$ cat src/rtl/debounce_pkg.sv
// Shared types and defaults for the d-input debouncer.
package debounce_pkg;

  typedef enum logic [1:0] {
    IDLE_LO = 2'b00,
    CHK_HI  = 2'b01,
    IDLE_HI = 2'b10,
    CHK_LO  = 2'b11
  } dbnc_state_t;

  localparam int DEFAULT_STABLE_CYCLES = 8;
  localparam int DEFAULT_CNT_W         = 4;

endpackage

$ cat src/rtl/d_input_debouncer_sync.sv
// Two-flop synchroniser for a single asynchronous level.
module sync_2ff #(
  parameter logic RESET_VAL = 1'b0
) (
  input  logic clk,
  input  logic reset,
  input  logic din,
  output logic dout
);

  logic s0;
  logic s1;

  always_ff @(posedge clk or negedge reset) begin
    if (!reset) begin
      s0 <= RESET_VAL;
      s1 <= RESET_VAL;
    end else begin
      s0 <= din;
      s1 <= s0;
    end
  end

  assign dout = s1;

endmodule

$ cat src/rtl/d_input_debouncer.sv
// Debounces a raw asynchronous level: synchronise, qualify for STABLE_CYCLES
// consecutive samples, then present the level with one-cycle edge pulses.
module d_input_debouncer
  import debounce_pkg::*;
#(
  parameter int   STABLE_CYCLES = DEFAULT_STABLE_CYCLES,
  parameter int   CNT_W         = DEFAULT_CNT_W,
  parameter logic RESET_VAL     = 1'b0
) (
  input  logic clk,
  input  logic reset,
  input  logic din_raw,
  output logic d_out,
  output logic rise,
  output logic fall,
  output logic busy
);

  localparam logic [CNT_W-1:0] CNT_LAST = CNT_W'(STABLE_CYCLES - 1);
  localparam logic [CNT_W-1:0] CNT_ONE  = CNT_W'(1);
  localparam dbnc_state_t      RESET_ST = RESET_VAL ? IDLE_HI : IDLE_LO;

  logic             s1;
  dbnc_state_t      state;
  dbnc_state_t      state_next;
  logic [CNT_W-1:0] cnt;
  logic [CNT_W-1:0] cnt_next;
  logic             d_next;
  logic             rise_next;
  logic             fall_next;

  sync_2ff #(
    .RESET_VAL(RESET_VAL)
  ) u_sync (
    .clk  (clk),
    .reset(reset),
    .din  (din_raw),
    .dout (s1)
  );

  always_ff @(posedge clk or negedge reset) begin
    if (!reset) begin
      state <= RESET_ST;
      cnt   <= '0;
      d_out <= RESET_VAL;
      rise  <= 1'b0;
      fall  <= 1'b0;
    end else begin
      state <= state_next;
      cnt   <= cnt_next;
      d_out <= d_next;
      rise  <= rise_next;
      fall  <= fall_next;
    end
  end

  // Any differing sample in a CHK state drops back to the originating IDLE,
  // so qualification always restarts from a count of one.
  always_comb begin
    state_next = state;
    cnt_next   = '0;
    d_next     = d_out;
    rise_next  = 1'b0;
    fall_next  = 1'b0;
    case (state)
      IDLE_LO: begin
        if (s1) begin
          state_next = CHK_HI;
          cnt_next   = CNT_ONE;
        end
      end
      IDLE_HI: begin
        if (!s1) begin
          state_next = CHK_LO;
          cnt_next   = CNT_ONE;
        end
      end
      CHK_HI: begin
        if (!s1) begin
          state_next = IDLE_LO;
        end else if (cnt == CNT_LAST) begin
          state_next = IDLE_HI;
          d_next     = 1'b1;
          rise_next  = 1'b1;
        end else begin
          cnt_next = cnt + CNT_ONE;
        end
      end
      CHK_LO: begin
        if (s1) begin
          state_next = IDLE_HI;
        end else if (cnt == CNT_LAST) begin
          state_next = IDLE_LO;
          d_next     = 1'b0;
          fall_next  = 1'b1;
        end else begin
          cnt_next = cnt + CNT_ONE;
        end
      end
      default: begin
        state_next = RESET_ST;
      end
    endcase
  end

  assign busy = (state == CHK_HI) || (state == CHK_LO);

endmodule
$ cat config.mk
export PLATFORM = ihp-sg13g2
export DESIGN_NAME = d_input_debouncer
export DESIGN_NICKNAME = d
export VERILOG_FILES = /design/src/rtl/debounce_pkg.sv /design/src/rtl/d_input_debouncer_sync.sv /design/src/rtl/d_input_debouncer.sv
export SDC_FILE = /design/constraint.sdc
export NUM_CORES = 1
export LEC_CHECK = 0
export BUFFER_PORTS_ARGS = -buffer_cell sg13g2_buf_2
export CAP_MARGIN = 20
export CORE_AREA = 22 22 85 88
export DETAILED_ROUTE_END_ITERATION = 10
export DIE_AREA = 0 0 107 110
export PLACE_DENSITY = 0.37
export SLEW_MARGIN = 15
export SYNTH_ARGS = -nofsm -noshare
export SYNTH_HDL_FRONTEND = slang
export SYNTH_SLANG_ARGS = --single-unit
$ cat constraint.sdc
create_clock -name clk -period 1.1 [get_ports clk]
set_clock_uncertainty 0.15 [all_clocks]
set_input_delay 0.055 -clock clk [delete_from_list [all_inputs] [get_ports clk]]
set_output_delay 0.055 -clock clk [all_outputs]
set_load 0.05 [all_outputs]
==> impl_metrics.csv <==
group,metric,value,unit
critical_path,crit_chain,"and3_2, nand4_1, nand3_1",
power_and_ir_drop,clkPwrFrac,19.2,%
logic_synthesis,synth_nets,38,
grt,antenna_found_initial,0,
min_path,holdPathStages,0,
power_and_ir_drop,p_seq_share,76.8,%
timing,finalSetupViolations,0,
drt,dr.pass1.iters,2,
grt,grt_pass1_wl,1910,µm
logic_synthesis,ys_warn_count,1,
floorplan,n_tap_cell,0,
logic_synthesis,syn_area,784,µm²
power_and_ir_drop,p_int,0.000609,W
critical_path,worstPathArrival,800,ps
floorplan,die_w,107,µm
floorplan,core.rowCount,17,
power_and_ir_drop,powerDensity,772,mW/mm²
logic_synthesis,syn_avg_cell_area,22.4,µm²
power_and_ir_drop,p_leak,196,nW
logic_synthesis,synth-seq-area-share,68.8,%
critical_path,crit_path_end_kind,"register",
cells_and_area,drive_gt1_share,26.5,%
logic_synthesis,synth.top_cell.area_share,68.8,%
place,port-buffer-count,6,
clock_network,cts_root_buf,"buf_2",
clock_network,cts_max_level,1,
critical_path,path_buf_inv,0,
timing,post-route-period-util,81.5,%
floorplan,die_h,110,µm
power_and_ir_drop,ir_worst_vdd,0.00262,V
cells_and_area,n_antenna_cell,0,
place,place.gp.congestion,0.453,
drt,ant_nets,0,
clock_network,cts_buffers,3,
drt,vias,272,
timing,setup-tns-final,0,ps
min_path,min_to,"u_sync.dout",
clock_network,cts-resized-gates,0,
logic_synthesis,ys_top_cells_by_area,"dfrbpq_1 (69%), xnor2_1 (3.7%), a21oi_1 (2.3%)",
drt,wl_per_cell,21.9,µm
timing,final-max-slew-violation-count,0,
critical_path,crit_required,1000,ps
critical_path,cp_slowest_cell,"dfrbpq_1",
clock_network,cts.sinks,11,
timing,final-hold-violation-count,0,
run,maxCapViolations,0,
drt,drtIter0Drc,22,
floorplan,fp.dieArea,0.0118,mm²
logic_synthesis,synth_seq_cells,11,
critical_path,path_delay_family,"simple AND/OR/NAND/NOR gates",
critical_path,crit_fanout,5,
logic_synthesis,ys_types,17,
place,pre_cts_ws,216,ps
timing,rsz0062_at_grt,"no",
drt,wirelength,1070,µm
critical_path,max_stage_delay,240,ps
clock_network,clk_pin_slew,70,ps
timing,drv_fanout,0,
place,dp_hpwl,844,µm
critical_path,reg2reg_setup_slack,200,ps
grt,grt_pass1_vias,301,
clock_network,clk_latency,160,ps
critical_path,r2r-end,"d_out",
logic_synthesis,syn_inst,35,
clock_network,cts_tree,"done",
logic_synthesis,synth_top_area_cell,"dfrbpq_1",
grt,grt_overflow,0,
drt,viasPerCell,5.55,
cells_and_area,syn2layout_area_growth,17.1,%
power_and_ir_drop,p_sw,0.0000996,W
cells_and_area,nets,53,
grt,grt_max_degree,8,
grt,grt.total_usage,1.56,%
critical_path,r2r_start,"cnt[0]",
timing,max_freq,1.12,GHz
timing,period_minus_slack,897,ps
critical_path,critPathLaunchType,"register",
floorplan,core,0.00404,mm²
floorplan,pin_count,7,
run_status,status,"completed",
floorplan,floorplan.initialDensity,19.4,%
min_path,hold_class,"register to register",
min_path,min_from,"u_sync.s0",
critical_path,path_class,"register to register",
drt,drcViolationCount,0,
clock_network,cts_max_path_buffers,2,
power_and_ir_drop,p_sw_share,14.0,%
timing,relSlewSlack,94.8,%
critical_path,reg2regPathDepth,3,
power_and_ir_drop,combPwrFrac,4.1,%
timing,fin_ws,203,ps
timing,tightest_slew,131,ps
-- cell families (layout without fill, tap and decap cells) --
logic type | Yosys count | after routing | synth area share [%]
simple gates | 14 | 14 | 17.8
flops | 11 | 11 | 68.8
compound gates | 3 | 3 | 3.47
xor+xnor | 3 | 3 | 5.56
buf+inv | 3 | 17 | 2.08
mux | 1 | 1 | 2.31
-- sequential cells by signal, summed over array words and instances, names as in the netlist --
| signal | count |
|---|---|
| state | 2 |
| u_sync.dout | 1 |
| cnt | 4 |
| d_out | 1 |
| fall | 1 |
| u_sync.s0 | 1 |
| rise | 1 |
-- Yosys cell counts (all sizes together) --
library cell and n:
inv 3, nor2b 1, xnor2 2, nand2 3
nand3 2, nand4 1, dfrbpq 11, nor3 2
nand3b 1, mux2 1, nand2b 1, xor2 1
a21oi 2, nor2 2, o21ai 1, and3 1
-- final cells by class --
type / instances / area [µm²]
clock buffers: 3 / 27.2
clock inverters: 1 / 5.44
fillers: 293 / 3120
inverters: 3 / 16.3
multi-input cells: 21 / 229
flip-flops and latches: 11 / 539
repair buffers: 10 / 102
-- cell usage in the layout (no fill, tap or decap), types with 2 or more instances in the layout --
| cell | count |
|---|---|
| dfrbpq_1 | 11 |
| nor3_1 | 2 |
| nand2_1 | 2 |
| nand3_1 | 2 |
| xnor2_1 | 2 |
| dlygate4sd3_1 | 2 |
| nor2_1 | 2 |
| buf_2 | 9 |
| buf_1 | 2 |
| inv_1 | 4 |
| a21oi_1 | 2 |
-- worst max-delay path by stage --
stage                     slack (ps)      to  cells after the start  startpoint
final                            200   d_out                      3      cnt[0]
after global routing             110   d_out                      3    state[0]
after CTS                        190   d_out                      3      cnt[0]
after detailed placement         220   d_out                      3      cnt[0]
after global placement           190  cnt[3]                      3    state[1]
after floorplan                  110   d_out                      3    state[0]
-- metrics by stage --
stage | cells | hold slack, ps | cell area, µm² | total power (W) | util, %
after detailed placement | 43 | 0.370 | 853 | 0.000579 | 21.1
after global routing | 49 | 54.7 | 918 | 0.000733 | 22.7
after global placement | 43 | -2.31 | 853 | 0.000580 | 21.1
after floorplan | 35 | -62.8 | 784 | 0.000566 | -
final | 49 | 50.4 | 918 | 0.000709 | 22.7
after CTS | 49 | 53.0 | 918 | 0.000716 | 22.7
-- routing by layer --
layer / wire (µm) / GRT usage (%) / up-vias
Metal1: - / - / 153
Metal2: 580 / 3.92 / 115
Metal3: 486 / 2.48 / 4
Metal4: 7 / 0 / 0
Metal5: 0 / 0 / -
-- worst reg2reg max path, stage by stage (launching register included) --
cell	delay (ps)
dfrbpq_1	240
and3_2	190
nand4_1	150
nand3_1	60
-- power groups by stage --
stage | logic, W | clock network, W | registers (W)
global route | 0.0000326 | 0.000157 | 0.000544
floorplan | 0.00000982 | 0 | 0.000556
CTS | 0.0000298 | 0.000142 | 0.000544
finish | 0.0000290 | 0.000136 | 0.000544
global placement | 0.0000263 | 0 | 0.000553
detailed placement | 0.0000253 | 0 | 0.000554
-- repair_timing --
item,4_1_cts,5_1_grt
endpoints found under the hold margin,7,0
hold buffers,2,0
setup buffers,0,0
No activity file was read; power rests on OpenSTA's default activity.
